This design was run with a modified .lib file in place of the original IHP SG13G2 PDK's. Gate delays, capacitances and power were changed (see the excerpt below), so these are not the results of the original IHP SG13G2. The PDK's .lef, .gds and wire RC files are unchanged.

$ cat config.mk
export PLATFORM = ihp-sg13g2
export DESIGN_NAME = piso_buffer
export DESIGN_NICKNAME = d
export VERILOG_FILES = /design/src/rtl/piso_buffer.sv
export SDC_FILE = /design/constraint.sdc
export NUM_CORES = 2
export LEC_CHECK = 0
export ABC_CLOCK_PERIOD_IN_PS = 4200
export BUFFER_PORTS_ARGS = -buffer_cell sg13g2_buf_2
export CAP_MARGIN = 20
export CORE_AREA = 20 20 526 327
export CTS_BUF_LIST = sg13g2_buf_2
export CTS_CLUSTER_SIZE = 4
export DETAILED_ROUTE_END_ITERATION = 10
export DIE_AREA = 0 0 546 347
export GPL_ROUTABILITY_DRIVEN = 0
export LIB_FILES = /design/modified/sg13g2_stdcell_typ_1p20V_25C.lib
export PLACE_DENSITY = 0.9
export SLEW_MARGIN = 20
export SYNTH_ARGS = -nofsm -noshare
export SYNTH_HDL_FRONTEND = slang
export SYNTH_SLANG_ARGS = --single-unit
$ cat constraint.sdc
create_clock -name clk -period 4.2 [get_ports clk]
set_input_delay 1.05 -clock clk [delete_from_list [all_inputs] [get_ports clk]]
set_output_delay 1.05 -clock clk [all_outputs]
set_load 0.02 [all_outputs]
$ cat src/rtl/piso_buffer.sv
// ----------------------------------------------------------------------------
// piso_buffer
//
// Parallel-in, serial-out block buffer for the Keccak squeeze path. One load
// handshake captures a full rate-sized block. The block then leaves as WIDTH-bit
// words on a valid/ready stream, most-significant word first. This order lets a
// sipo_buffer with the same WIDTH/DEPTH rebuild the original vector. The block
// can be cut short to a programmable word count, for example 4 x 64 bits for
// SHA3-256.
//
// Optional feature (compile-time macro):
//   PISO_BACK_TO_BACK_EN  - while the last word of a block is being accepted,
//                           accept the next block in the same cycle so there
//                           is no bubble between blocks. When the macro is not
//                           defined, a load is accepted only in the idle state.
//
// Parameters:
//   WIDTH  word width in bits
//   DEPTH  words per block
//   CNT_W  width of the word-count fields (derived, do not override)
//
// Ports:
//   clk         clock, rising edge
//   rst_n       asynchronous active-low reset
//   clear       synchronous abort, discards the block in flight
//   load_valid  block available on data_in
//   load_ready  block can be accepted this cycle
//   data_in     parallel block, DEPTH*WIDTH bits
//   num_words   words to emit (0 or > DEPTH means DEPTH), sampled at load
//   out_valid   data_out holds a valid word
//   out_ready   sink accepts the word
//   data_out    current word
//   out_last    current word is the final word of the block
// ----------------------------------------------------------------------------

module piso_buffer #(
    parameter int unsigned WIDTH = 64,
    parameter int unsigned DEPTH = 17,
    parameter int unsigned CNT_W = $clog2(DEPTH + 1)
) (
    input  logic                   clk,
    input  logic                   rst_n,
    input  logic                   clear,
    input  logic                   load_valid,
    output logic                   load_ready,
    input  logic [DEPTH*WIDTH-1:0] data_in,
    input  logic [CNT_W-1:0]       num_words,
    output logic                   out_valid,
    input  logic                   out_ready,
    output logic [WIDTH-1:0]       data_out,
    output logic                   out_last
);

    typedef enum logic [0:0] {
        StIdle,
        StShift
    } state_e;

    state_e           state_q;
    logic [WIDTH-1:0] slots_q [DEPTH];
    logic [CNT_W-1:0] remaining_q;

    logic [WIDTH-1:0] load_slots  [DEPTH];
    logic [WIDTH-1:0] shift_slots [DEPTH];
    logic [CNT_W-1:0] eff_count;
    logic             load_fire;
    logic             out_fire;

    // Slot 0 takes the most-significant word, so it is the first word out.
    always_comb begin
        for (int unsigned k = 0; k < DEPTH; k++) begin
            load_slots[k] = data_in[(DEPTH - k) * WIDTH - 1 -: WIDTH];
        end
    end

    // After each accepted word, the slots move one place toward slot 0.
    always_comb begin
        for (int unsigned k = 0; k + 1 < DEPTH; k++) begin
            shift_slots[k] = slots_q[k + 1];
        end
        shift_slots[DEPTH - 1] = '0;
    end

    // A zero or out-of-range count means a full block.
    always_comb begin
        if (num_words == '0 || num_words > CNT_W'(DEPTH)) begin
            eff_count = CNT_W'(DEPTH);
        end else begin
            eff_count = num_words;
        end
    end

    // The stream outputs depend only on registered state. out_ready never
    // reaches out_valid or data_out.
    always_comb begin
        out_valid = (state_q == StShift);
        out_last  = out_valid && (remaining_q == CNT_W'(1));
        data_out  = out_valid ? slots_q[0] : '0;
    end

`ifdef PISO_BACK_TO_BACK_EN
    // The next block may enter in the same cycle as the current last word.
    always_comb begin
        load_ready = !clear && ((state_q == StIdle) || (out_last && out_ready));
    end
`else
    always_comb begin
        load_ready = !clear && (state_q == StIdle);
    end
`endif

    // A word accepted while clear is high is dropped along with the block.
    assign out_fire  = out_valid && out_ready && !clear;
    assign load_fire = load_valid && load_ready;

    always_ff @(posedge clk or negedge rst_n) begin
        if (!rst_n) begin
            state_q     <= StIdle;
            remaining_q <= '0;
            slots_q     <= '{default: '0};
        end else if (clear) begin
            state_q     <= StIdle;
            remaining_q <= '0;
            slots_q     <= '{default: '0};
        end else begin
            unique case (state_q)
                StIdle: begin
                    if (load_fire) begin
                        slots_q     <= load_slots;
                        remaining_q <= eff_count;
                        state_q     <= StShift;
                    end
                end
                StShift: begin
                    if (load_fire) begin
                        // A back-to-back load replaces the block that is just ending.
                        slots_q     <= load_slots;
                        remaining_q <= eff_count;
                        state_q     <= StShift;
                    end else if (out_fire) begin
                        slots_q     <= shift_slots;
                        remaining_q <= remaining_q - CNT_W'(1);
                        if (out_last) begin
                            state_q <= StIdle;
                        end
                    end
                end
                default: begin
                    state_q <= StIdle;
                end
            endcase
        end
    end

endmodule

$ cat ihp-sg13g2_excerpts/config.mk
# Some lines of ihp-sg13g2/config.mk
# A value set with ?= is a default, which the design's own settings replace.
export DONT_USE_CELLS += \
sg13g2_lgcp_1 \
sg13g2_sighold \
sg13g2_slgcp_1 \
sg13g2_dfrbp_2
export IO_PLACER_V ?= Metal2
export IO_PLACER_H ?= Metal3
export MIN_ROUTING_LAYER    ?= Metal2
export MAX_ROUTING_LAYER    ?= Metal5
$ cat ihp-sg13g2_excerpts/tech.lef
# Some lines of ihp-sg13g2/lef/sg13g2_tech.lef
LAYER Metal1
  TYPE ROUTING ;
  DIRECTION HORIZONTAL ;
  PITCH 0.42 ;
  WIDTH 0.16 ;
END Metal1
LAYER Metal2
  TYPE ROUTING ;
  DIRECTION VERTICAL ;
  PITCH 0.48 ;
  WIDTH 0.20 ;
END Metal2
LAYER Metal3
  TYPE ROUTING ;
  DIRECTION HORIZONTAL ;
  PITCH 0.42 ;
  WIDTH 0.20 ;
END Metal3
LAYER Metal4
  TYPE ROUTING ;
  DIRECTION VERTICAL ;
  PITCH 0.48 ;
  WIDTH 0.20 ;
END Metal4
LAYER Metal5
  TYPE ROUTING ;
  DIRECTION HORIZONTAL ;
  PITCH 0.42 ;
  WIDTH 0.20 ;
END Metal5
# Some lines of ihp-sg13g2/lef/sg13g2_stdcell.lef
SITE CoreSite
  CLASS CORE ;
  SIZE 0.48 BY 3.78 ;
END CoreSite
$ cat ihp-sg13g2_excerpts/setRC.tcl
# Some lines of ihp-sg13g2/setRC.tcl
# kohm/um and pF/um, for estimates until the routed wires are extracted.
set_layer_rc -layer Metal2 -resistance 2.53519E-03 -capacitance 1.69121E-04
set_layer_rc -layer Metal3 -resistance 1.54329E-03 -capacitance 1.82832E-04
set_layer_rc -layer Metal4 -resistance 6.31424E-04 -capacitance 1.66454E-04
set_layer_rc -layer Metal5 -resistance 6.84051E-04 -capacitance 8.57431E-05
set_wire_rc -signal -resistance 2.07259E-03 -capacitance 1.73072E-04
set_wire_rc -clock -resistance 2.48603E-03 -capacitance 1.44812E-04
$ cat ihp-sg13g2_excerpts/modified/cells.lib
/* modified .lib: these are not the original PDK's values */
/* Excerpt of the modified library that the flow read. Cells: for some kinds of gate, the type with
   the most instances after synthesis. Some cells of the worst setup path after synthesis are
   included. Some of that path's arcs have their delay table, with only the index points near the
   path's slews and loads. Further tables are examples, with their first few index points only.
   Other cells, attributes and tables are omitted. */
/* /design/modified/sg13g2_stdcell_typ_1p20V_25C.lib (modified) */
library (sg13g2_stdcell_typ_1p20V_25C) {
  delay_model : table_lookup;
  capacitive_load_unit (1,pf);
  leakage_power_unit : "1pW";
  time_unit : "1ns";
  voltage_unit : "1V";
  nom_voltage : 1.2;
  power_lut_template (POWER_7x7ds1) {
    variable_1 : input_transition_time;
    variable_2 : total_output_net_capacitance;
  }
  lu_table_template (TIMING_DELAY_7x7ds1) {
    variable_1 : input_net_transition;
    variable_2 : total_output_net_capacitance;
  }
  power_lut_template (passive_POWER_7x1ds1) {
    variable_1 : input_transition_time;
  }
  cell (sg13g2_a22oi_1) {
    area : 10.8486;
    cell_leakage_power : 179.136;
    pin (Y) {
      direction : "output";
      function : "!((A1*A2)+(B1*B2))";
      timing () {
        related_pin : "A1";
        timing_sense : negative_unate;
        timing_type : combinational;
        cell_rise (TIMING_DELAY_7x7ds1) {
          index_1 ("0.0186, 0.0966, 0.174");
          index_2 ("0.001, 0.0234");
          values ( \
            "0.0638089, 0.218949", \
            "0.096793, 0.25825", \
            "0.116408, 0.290963" \
          );
        }
      }
      internal_power () {
        related_pin : "B2";
        rise_power (POWER_7x7ds1) {
          index_1 ("0.0186, 0.0966");
          index_2 ("0.001, 0.0234, 0.039");
          values ( \
            "0.00169018, 0.00184978, 0.00184208", \
            "0.00151722, 0.00170209, 0.00174155" \
          );
        }
      }
    }
    pin (A1) {
      direction : "input";
      capacitance : 0.00471749;
      rise_capacitance : 0.00468247;
      fall_capacitance : 0.00475251;
    }
    pin (A2) {
      direction : "input";
      capacitance : 0.00470545;
      rise_capacitance : 0.00478353;
      fall_capacitance : 0.00462738;
    }
    pin (B1) {
      direction : "input";
      capacitance : 0.00461756;
      rise_capacitance : 0.00482608;
      fall_capacitance : 0.00440906;
    }
    pin (B2) {
      direction : "input";
      capacitance : 0.00458339;
      rise_capacitance : 0.00467976;
      fall_capacitance : 0.00448704;
    }
  }
  cell (sg13g2_and2_1) {
    area : 9.072;
    cell_leakage_power : 116.969;
    pin (X) {
      direction : "output";
      function : "(A*B)";
      timing () {
        related_pin : "A";
        timing_sense : positive_unate;
        timing_type : combinational;
        cell_rise (TIMING_DELAY_7x7ds1) {
          index_1 ("0.0186, 0.0966, 0.174");
          index_2 ("0.001, 0.0234");
          values ( \
            "0.0576788, 0.117521", \
            "0.0856839, 0.146373", \
            "0.104062, 0.16547" \
          );
        }
      }
    }
    pin (A) {
      direction : "input";
      capacitance : 0.00274596;
      rise_capacitance : 0.00274792;
      fall_capacitance : 0.002744;
    }
    pin (B) {
      direction : "input";
      capacitance : 0.00273901;
      rise_capacitance : 0.00279666;
      fall_capacitance : 0.00268136;
    }
  }
  cell (sg13g2_buf_4) {
    area : 14.5152;
    pin (X) {
      direction : "output";
      function : "A";
      timing () {
        related_pin : "A";
        timing_sense : positive_unate;
        timing_type : combinational;
        cell_rise (TIMING_DELAY_7x7ds1) {
          index_1 ("0.0186, 0.0966");
          index_2 ("0.001, 0.0936");
          values ( \
            "0.0814921, 0.168443", \
            "0.129446, 0.217757" \
          );
        }
      }
    }
    pin (A) {
      direction : "input";
      capacitance : 0.0055162;
      rise_capacitance : 0.00575021;
      fall_capacitance : 0.00528221;
    }
  }
  cell (sg13g2_buf_8) {
    area : 23.5872;
    cell_leakage_power : 1163.72;
    pin (X) {
      direction : "output";
      function : "A";
      timing () {
        related_pin : "A";
        timing_sense : positive_unate;
        timing_type : combinational;
        cell_rise (TIMING_DELAY_7x7ds1) {
          index_1 ("0.0186, 0.0966, 0.174");
          index_2 ("0.001, 0.1872, 0.312");
          values ( \
            "0.064251, 0.148018, 0.198465", \
            "0.10773, 0.192849, 0.243125", \
            "0.136017, 0.223394, 0.273562" \
          );
        }
        cell_fall (TIMING_DELAY_7x7ds1) {
          index_1 ("0.0186, 0.0966");
          index_2 ("0.001, 0.1872");
          values ( \
            "0.0724969, 0.147872", \
            "0.115228, 0.191994" \
          );
        }
      }
    }
    pin (A) {
      direction : "input";
      capacitance : 0.012763;
      rise_capacitance : 0.0129762;
      fall_capacitance : 0.0125499;
    }
  }
  cell (sg13g2_dfrbpq_1) {
    area : 48.9888;
    cell_leakage_power : 653.46;
    pin (Q) {
      direction : "output";
      function : "IQ";
      timing () {
        related_pin : "CLK";
        timing_sense : non_unate;
        timing_type : rising_edge;
        cell_rise (TIMING_DELAY_7x7ds1) {
          index_1 ("0.0186, 0.0966");
          index_2 ("0.001, 0.0234");
          values ( \
            "0.201642, 0.285807", \
            "0.250109, 0.335016" \
          );
        }
      }
    }
    pin (CLK) {
      direction : "input";
      capacitance : 0.00360058;
      rise_capacitance : 0.00386016;
      fall_capacitance : 0.00329775;
      internal_power () {
        rise_power (passive_POWER_7x1ds1) {
          index_1 ("0.0186, 0.0966");
          values ( \
            "0.00883744, 0.0085284" \
          );
        }
      }
    }
    pin (D) {
      direction : "input";
      capacitance : 0.00184551;
      rise_capacitance : 0.00183239;
      fall_capacitance : 0.00185864;
    }
    pin (RESET_B) {
      direction : "input";
      capacitance : 0.00661266;
      rise_capacitance : 0.00662557;
      fall_capacitance : 0.00660189;
    }
    ff (IQ,IQN) {
      clear : "RESET_B'";
      clocked_on : "CLK";
      next_state : "D";
    }
  }
  cell (sg13g2_inv_1) {
    area : 5.4432;
    cell_leakage_power : 102.065;
    pin (Y) {
      direction : "output";
      function : "!(A)";
      timing () {
        related_pin : "A";
        timing_sense : negative_unate;
        timing_type : combinational;
        cell_rise (TIMING_DELAY_7x7ds1) {
          index_1 ("0.0186, 0.0966, 0.174");
          index_2 ("0.001, 0.0234, 0.039");
          values ( \
            "0.0191252, 0.0789541, 0.119167", \
            "0.0370451, 0.118462, 0.160278", \
            "0.0459971, 0.149758, 0.19645" \
          );
        }
      }
    }
    pin (A) {
      direction : "input";
      capacitance : 0.00352696;
      rise_capacitance : 0.00359062;
      fall_capacitance : 0.00346332;
    }
  }
  cell (sg13g2_mux2_1) {
    area : 18.144;
    cell_leakage_power : 460.654;
    pin (X) {
      direction : "output";
      function : "(!S*A0)+(S*A1)";
      timing () {
        related_pin : "A0";
        timing_sense : positive_unate;
        timing_type : combinational;
        cell_rise (TIMING_DELAY_7x7ds1) {
          index_1 ("0.0186, 0.0966");
          index_2 ("0.001, 0.0234");
          values ( \
            "0.0824283, 0.156109", \
            "0.119481, 0.193509" \
          );
        }
      }
    }
    pin (A0) {
      direction : "input";
      capacitance : 0.00350349;
      rise_capacitance : 0.00355699;
      fall_capacitance : 0.00344998;
    }
    pin (A1) {
      direction : "input";
      capacitance : 0.00363461;
      rise_capacitance : 0.00368789;
      fall_capacitance : 0.00358132;
    }
    pin (S) {
      direction : "input";
      capacitance : 0.00636339;
      rise_capacitance : 0.0064217;
      fall_capacitance : 0.00630508;
    }
  }
  cell (sg13g2_nand2_1) {
    area : 7.2576;
    cell_leakage_power : 68.2463;
    pin (Y) {
      direction : "output";
      function : "!(A*B)";
      timing () {
        related_pin : "A";
        timing_sense : negative_unate;
        timing_type : combinational;
        cell_rise (TIMING_DELAY_7x7ds1) {
          index_1 ("0.0186, 0.0966");
          index_2 ("0.001, 0.0234, 0.039");
          values ( \
            "0.0245354, 0.0938091, 0.140504", \
            "0.047202, 0.139874, 0.188234" \
          );
        }
      }
    }
    pin (A) {
      direction : "input";
      capacitance : 0.00323224;
      rise_capacitance : 0.00327896;
      fall_capacitance : 0.00318553;
    }
    pin (B) {
      direction : "input";
      capacitance : 0.00333549;
      rise_capacitance : 0.00346755;
      fall_capacitance : 0.00320342;
    }
  }
  cell (sg13g2_nor2_1) {
    area : 7.2576;
    cell_leakage_power : 106.142;
    pin (Y) {
      direction : "output";
      function : "!(A+B)";
    }
    pin (A) {
      direction : "input";
      capacitance : 0.00331434;
      rise_capacitance : 0.00328328;
      fall_capacitance : 0.00334541;
    }
    pin (B) {
      direction : "input";
      capacitance : 0.00318178;
      rise_capacitance : 0.00326212;
      fall_capacitance : 0.00310142;
    }
  }
  cell (sg13g2_nor2_2) {
    area : 10.8864;
    pin (Y) {
      direction : "output";
      function : "!(A+B)";
      timing () {
        related_pin : "B";
        timing_sense : negative_unate;
        timing_type : combinational;
        cell_rise (TIMING_DELAY_7x7ds1) {
          index_1 ("0.0186, 0.0966");
          index_2 ("0.001, 0.0234");
          values ( \
            "0.0347882, 0.111235", \
            "0.0577751, 0.149231" \
          );
        }
      }
    }
    pin (A) {
      direction : "input";
      capacitance : 0.00632562;
      rise_capacitance : 0.00627578;
      fall_capacitance : 0.00637545;
    }
    pin (B) {
      direction : "input";
      capacitance : 0.00610871;
      rise_capacitance : 0.00626872;
      fall_capacitance : 0.00594869;
    }
  }
  cell (sg13g2_o21ai_1) {
    area : 9.072;
    cell_leakage_power : 177.296;
    pin (Y) {
      direction : "output";
      function : "!((A1+A2)*B1)";
      timing () {
        related_pin : "A1";
        timing_sense : negative_unate;
        timing_type : combinational;
        cell_rise (TIMING_DELAY_7x7ds1) {
          index_1 ("0.0186, 0.0966");
          index_2 ("0.001, 0.0234, 0.039");
          values ( \
            "0.078873, 0.26388, 0.390561", \
            "0.112511, 0.302118, 0.429133" \
          );
        }
      }
      internal_power () {
        related_pin : "B1";
        rise_power (POWER_7x7ds1) {
          index_1 ("0.0186, 0.0966, 0.174");
          index_2 ("0.001, 0.0234, 0.039");
          values ( \
            "0.00157079, 0.00204713, 0.00204006", \
            "0.00142854, 0.00182821, 0.00186435", \
            "0.00156606, 0.00169404, 0.00182051" \
          );
        }
      }
    }
    pin (A1) {
      direction : "input";
      capacitance : 0.0043493;
      rise_capacitance : 0.00446879;
      fall_capacitance : 0.00422981;
    }
    pin (A2) {
      direction : "input";
      capacitance : 0.00430937;
      rise_capacitance : 0.00455053;
      fall_capacitance : 0.00406822;
    }
    pin (B1) {
      direction : "input";
      capacitance : 0.00414042;
      rise_capacitance : 0.00425651;
      fall_capacitance : 0.00402434;
    }
  }
  cell (sg13g2_or2_1) {
    area : 9.072;
    cell_leakage_power : 102.257;
    pin (X) {
      direction : "output";
      function : "(A+B)";
      timing () {
        related_pin : "A";
        timing_sense : positive_unate;
        timing_type : combinational;
        cell_rise (TIMING_DELAY_7x7ds1) {
          index_1 ("0.0186, 0.0966, 0.174");
          index_2 ("0.001, 0.0234");
          values ( \
            "0.0704584, 0.152926", \
            "0.116913, 0.200035", \
            "0.146871, 0.23108" \
          );
        }
      }
    }
    pin (A) {
      direction : "input";
      capacitance : 0.003555;
      rise_capacitance : 0.00354139;
      fall_capacitance : 0.00356859;
    }
    pin (B) {
      direction : "input";
      capacitance : 0.00330785;
      rise_capacitance : 0.0033825;
      fall_capacitance : 0.00323319;
    }
  }
  cell (sg13g2_xnor2_1) {
    area : 14.5152;
    cell_leakage_power : 206.453;
    pin (Y) {
      direction : "output";
      function : "!(A^B)";
      timing () {
        related_pin : "A";
        timing_sense : non_unate;
        timing_type : combinational;
        cell_rise (TIMING_DELAY_7x7ds1) {
          index_1 ("0.0186, 0.0966");
          index_2 ("0.001, 0.0234, 0.039");
          values ( \
            "0.0739787, 0.253524, 0.375832", \
            "0.111435, 0.297273, 0.420075" \
          );
        }
      }
    }
    pin (A) {
      direction : "input";
      capacitance : 0.00764563;
      rise_capacitance : 0.00769077;
      fall_capacitance : 0.0076005;
    }
    pin (B) {
      direction : "input";
      capacitance : 0.0069201;
      rise_capacitance : 0.00694907;
      fall_capacitance : 0.00689113;
    }
  }
}
The following results are with the modified .lib, not the original.
The excerpt's cells in the synthesized netlist
instances and area
  cell              count  total area (µm²)
  dfrbpq_1          1094   53593.7
  a22oi_1           1090   11825.0
  o21ai_1           1027   9316.9
  nand2_1           1025   7439.0
  buf_8             246    5802.5
  buf_4             132    1916.0
  and2_1            68     616.9
  inv_1             64     348.4
  nor2_1            6      43.5
  mux2_1            2      36.3
  xnor2_1           2      29.0
  nor2_2            2      21.8
  or2_1             1      9.1
  other types (13)  126    2235.3
  total             4885   93233.5

Slew, load and delay along the worst setup path after synthesis
No wires, ideal clock.

launch
  path kind = input-to-output
  arrival at the input port = 1.0500 ns

arcs
  cell    timing arc  edge in and out  input transition (ns)  load capacitance (pF)  cell delay (ns)  output arrival (ns)
  buf_8   A->X        fall->fall       0.0000                 0.0400                 0.0780           1.1280
  nor2_2  B->Y        fall->rise       0.0343                 0.0158                 0.0918           1.2199
  buf_8   A->X        rise->rise       0.0942                 0.1167                 0.1592           1.3791
  buf_16  A->X        rise->rise       0.0829                 0.1049                 0.1240           1.5032
  buf_4   A->X        rise->rise       0.0485                 0.0630                 0.1585           1.6616

at the end point
  arrival = 1.6616 ns
  required time = 3.1500 ns
  slack = 1.4884 ns

The following results are with the modified .lib, not the original.
==> impl_metrics.prom <==
# TYPE chip_impl_metric gauge
chip_impl_metric{name="antenna-diode-count",unit=""} 0
chip_impl_metric{name="grt_pass1_wl",unit="um"} 393000
chip_impl_metric{name="totalWireLength",unit="um"} 286000
chip_impl_info{name="layout_commonest_cell",value="buf_2"} 1
chip_impl_metric{name="worstPathRequired",unit="ps"} 3150
chip_impl_metric{name="timing.final.hold_violations",unit=""} 0
chip_impl_metric{name="cp.arrival",unit="ps"} 2830
chip_impl_metric{name="die_height",unit="um"} 347
chip_impl_metric{name="sw_frac_of_total",unit="%"} 28.3
chip_impl_metric{name="r2r_slack",unit="ps"} 910
chip_impl_metric{name="fin_skew",unit="ps"} 55.0
chip_impl_metric{name="metal4RoutedLength",unit="um"} 33200
chip_impl_metric{name="initial_utilization",unit="%"} 61.0
chip_impl_info{name="critPathCaptureType",value="output pin"} 1
chip_impl_metric{name="drt_iter0_markers",unit=""} 6034
chip_impl_metric{name="netlist_area_before_placement",unit="um2"} 93300
chip_impl_metric{name="yosysUniqueCellTypes",unit=""} 26
chip_impl_metric{name="multi_input_area",unit="um2"} 29600
chip_impl_metric{name="post-cts-setup-buffer-count",unit=""} 0
chip_impl_metric{name="min_path_cells",unit=""} 3
chip_impl_metric{name="stdcell_count",unit=""} 7026
chip_impl_metric{name="pre_cts_slack",unit="ps"} 425
chip_impl_metric{name="floorplan.tapcells",unit=""} 0
chip_impl_metric{name="totalPowerFinal",unit="mW"} 21.7
chip_impl_metric{name="comb_power_share",unit="%"} 14.4
chip_impl_info{name="library_cell_with_the_largest_summed_area_after_synthesis",value="dfrbpq_1"} 1
chip_impl_metric{name="share_seq_of_total_power",unit="%"} 61.0
chip_impl_metric{name="number_of_setup_violations_in_the_final_report",unit=""} 0
chip_impl_metric{name="power.share.clock",unit="%"} 24.6
chip_impl_metric{name="drtAntennaViolNets",unit=""} 0
chip_impl_info{name="whs_endpoint",value="shift_slots[126]"} 1
chip_impl_metric{name="cts-buffers-inserted",unit=""} 356
chip_impl_metric{name="clock_latency",unit="ps"} 1110
chip_impl_metric{name="placed_cell_area",unit="um2"} 102000
chip_impl_info{name="min-delay-start",value="data_in[62]"} 1
chip_impl_metric{name="total_leakage_power",unit="nW"} 4510
chip_impl_info{name="worstSetupStartpointType",value="register"} 1
chip_impl_metric{name="placeableCoreArea",unit="um2"} 153000
chip_impl_metric{name="setup_total_negative_slack",unit="ps"} 0
chip_impl_metric{name="dp_hpwl",unit="um"} 229000
chip_impl_metric{name="ratio_of_cells_with_drive_above_1_in_the_final_layout",unit="%"} 24.5
chip_impl_metric{name="die_width",unit="um"} 546
chip_impl_metric{name="power.switching",unit="mW"} 6.15
chip_impl_metric{name="grt_start_max_net_pins",unit=""} 17
chip_impl_metric{name="power.internal",unit="mW"} 15.6
chip_impl_info{name="synthTopCellsByArea",value="dfrbpq_1 57%, a22oi_1 13%, o21ai_1 10%"} 1
chip_impl_info{name="cts_root_buf",value="buf_2"} 1
chip_impl_metric{name="clkSlewWorstSetupHoldPaths",unit="ps"} 70
chip_impl_metric{name="worst-slew-pin-transition",unit="ps"} 1130
chip_impl_metric{name="detailedRoute.firstPassIterationCount",unit=""} 7
chip_impl_metric{name="cts_sinks",unit=""} 1094
chip_impl_metric{name="fin_crit",unit="ps"} 3880
chip_impl_metric{name="slew_viol_final",unit=""} 0
chip_impl_info{name="rsz0062_at_grt",value="false"} 1
chip_impl_metric{name="final_design_area_no_fill",unit="um2"} 107000
chip_impl_info{name="violations",value="fanout limit"} 1
chip_impl_metric{name="vias_per_cell",unit=""} 7.34
chip_impl_metric{name="all_layer_global_routing_usage",unit="%"} 18.2
chip_impl_metric{name="ff2ff_path_depth",unit=""} 10
chip_impl_metric{name="flow.area_growth_from_synthesis",unit="%"} 14.3
chip_impl_metric{name="regArea",unit="um2"} 53600
chip_impl_metric{name="max-cap-violations",unit=""} 0
chip_impl_metric{name="finalCoreUtilization",unit="%"} 69.7
chip_impl_metric{name="ir_drop",unit="mV"} 4.84
chip_impl_metric{name="boundaryPins",unit=""} 1165
chip_impl_metric{name="fanout_violations",unit=""} 1
chip_impl_info{name="hold_path.class",value="input port to register"} 1
chip_impl_metric{name="synth_sequential_area_ratio",unit="%"} 57.5
chip_impl_metric{name="postSynthNetCount",unit=""} 5983
chip_impl_info{name="crit-reg2reg-capture",value="shift_slots[364]"} 1
chip_impl_metric{name="htree_depth",unit=""} 6
chip_impl_metric{name="power_density",unit="nW/um2"} 204
chip_impl_metric{name="ys_seq_elements",unit=""} 1094
chip_impl_metric{name="fillCellCount",unit=""} 6368
chip_impl_info{name="status",value="complete, but fails checks"} 1
chip_impl_metric{name="drc_violations_left",unit=""} 0
chip_impl_metric{name="vias",unit=""} 51594
chip_impl_metric{name="slew_headroom",unit="%"} 54.9
chip_impl_metric{name="postSynthAreaPerCell",unit="um2"} 19.1
chip_impl_info{name="tritoncts",value="built"} 1
chip_impl_metric{name="grt_pass1_vias",unit=""} 48443
chip_impl_metric{name="metal2Wirelength",unit="um"} 125000
chip_impl_metric{name="gate_count_post_synth",unit=""} 4885
chip_impl_metric{name="routed_wire_length_per_instance",unit="um"} 40.7
chip_impl_metric{name="dp_cells",unit=""} 6592
chip_impl_metric{name="worst_slack",unit="ps"} 315
chip_impl_metric{name="path_max_fanout",unit=""} 8
chip_impl_metric{name="std_cell_rows",unit=""} 80
chip_impl_metric{name="timing.final.crit_share",unit="%"} 92.5
chip_impl_metric{name="ctsLongestPathBuffers",unit=""} 4
chip_impl_info{name="worst_reg2reg_path_startpoint",value="out_valid"} 1
chip_impl_info{name="setup.worst_path.class",value="register to output pin"} 1
chip_impl_metric{name="wl_metal3",unit="um"} 125000
chip_impl_info{name="mostFrequentLayoutCells",value="1665 x buf_2, 1093 x dfrbpq_1, 1090 x a22oi_1"} 1
chip_impl_metric{name="maxClockFrequency",unit="GHz"} 0.257
chip_impl_metric{name="ys.warnings.count",unit=""} 1
chip_impl_metric{name="fp.dieArea",unit="um2"} 189000
chip_impl_metric{name="place.port_buffers",unit=""} 1164
chip_impl_metric{name="overflow",unit=""} 0
chip_impl_metric{name="nNetsFinal",unit=""} 8076
chip_impl_metric{name="area_share_of_the_leading_cell_type_in_the_synthesized_netlist",unit="%"} 57.5
chip_impl_metric{name="grt_antenna_before_repair",unit=""} 2
chip_impl_metric{name="fin_hold_ws",unit="ps"} 189
## area by class of cell
type                       instances  share of cell area, %
sequential                      1094                   50.3
multi-input combinational       3242                   27.8
timing repair buffer            2219                   18.2
clock buffer                     405                   3.45
inverter                          65                  0.334
clock inverter                     1                0.00681
## cell usage after synthesis
cell type / count
o21ai_1: 1027
nor2_1: 6
nor2b_1: 1
mux2_1: 2
dfrbpq_1: 1094
nor4_1: 1
buf_1: 4
and2_1: 68
a21oi_1: 3
nor3_1: 2
xnor2_1: 2
a221oi_1: 3
inv_1: 64
nand3b_1: 3
or2_1: 1
inv_2: 1
nor2_2: 2
a22oi_1: 1090
buf_4: 132
xor2_1: 1
nand2b_1: 3
buf_8: 246
buf_2: 73
nand2_1: 1025
buf_16: 29
nor3_2: 2
## kinds of logic after synthesis
group,synth area share [%]
AND/OR/NAND/NOR,8.87
XOR/XNOR,0.0467
multiplexers,0.0389
AO/OA/AOI/OAI,22.8
buffers and inverters,10.8
flip-flops,57.5
## metal layers
metal	global-route usage (%)	share of wire, %
Metal3	29.3	44
Metal5	0.415	1.0
Metal4	2.11	12
Metal2	42.1	44
## worst max path at each step
stage | start | to | slack (ps)
global placement | clear | shift_slots[131] | 630
finish | out_valid | data_out[32] | 320
floorplan | clear | load_ready | 1490
CTS | out_valid | data_out[32] | 130
global route | out_valid | data_out[32] | 10
detailed placement | clear | shift_slots[705] | 430
## worst max-delay path: stages (launching register included)
cell	delay, ps
dfrbpq_2	370
buf_8	150
buf_8	100
buf_8	90
buf_2	130
buf_1	240
buf_1	220
buf_1	200
and2_1	120
buf_2	120
## what timing repair did
action / in CTS / in global routing
hold endpoints to repair: 0 / 28
endpoints found under the setup margin: 0 / 10
resized for setup: 0 / 1
hold buffers: 0 / 28
## power groups by stage
stage	combinational (mW)	clock (mW)	sequential, mW
after floorplan	2.18	0	13.1
after global placement	2.84	0	13.4
after detailed placement	2.96	0	13.4
after CTS	3.00	5.11	13.2
after global routing	3.32	5.63	13.3
final	3.12	5.35	13.2
## flip-flops by register name (all words and copies together) (netlist names)
name and count:
slots_q 64, shift_slots 1024, out_valid 1, remaining_q 5
Note: power is estimated with default switching activity, not from simulation.
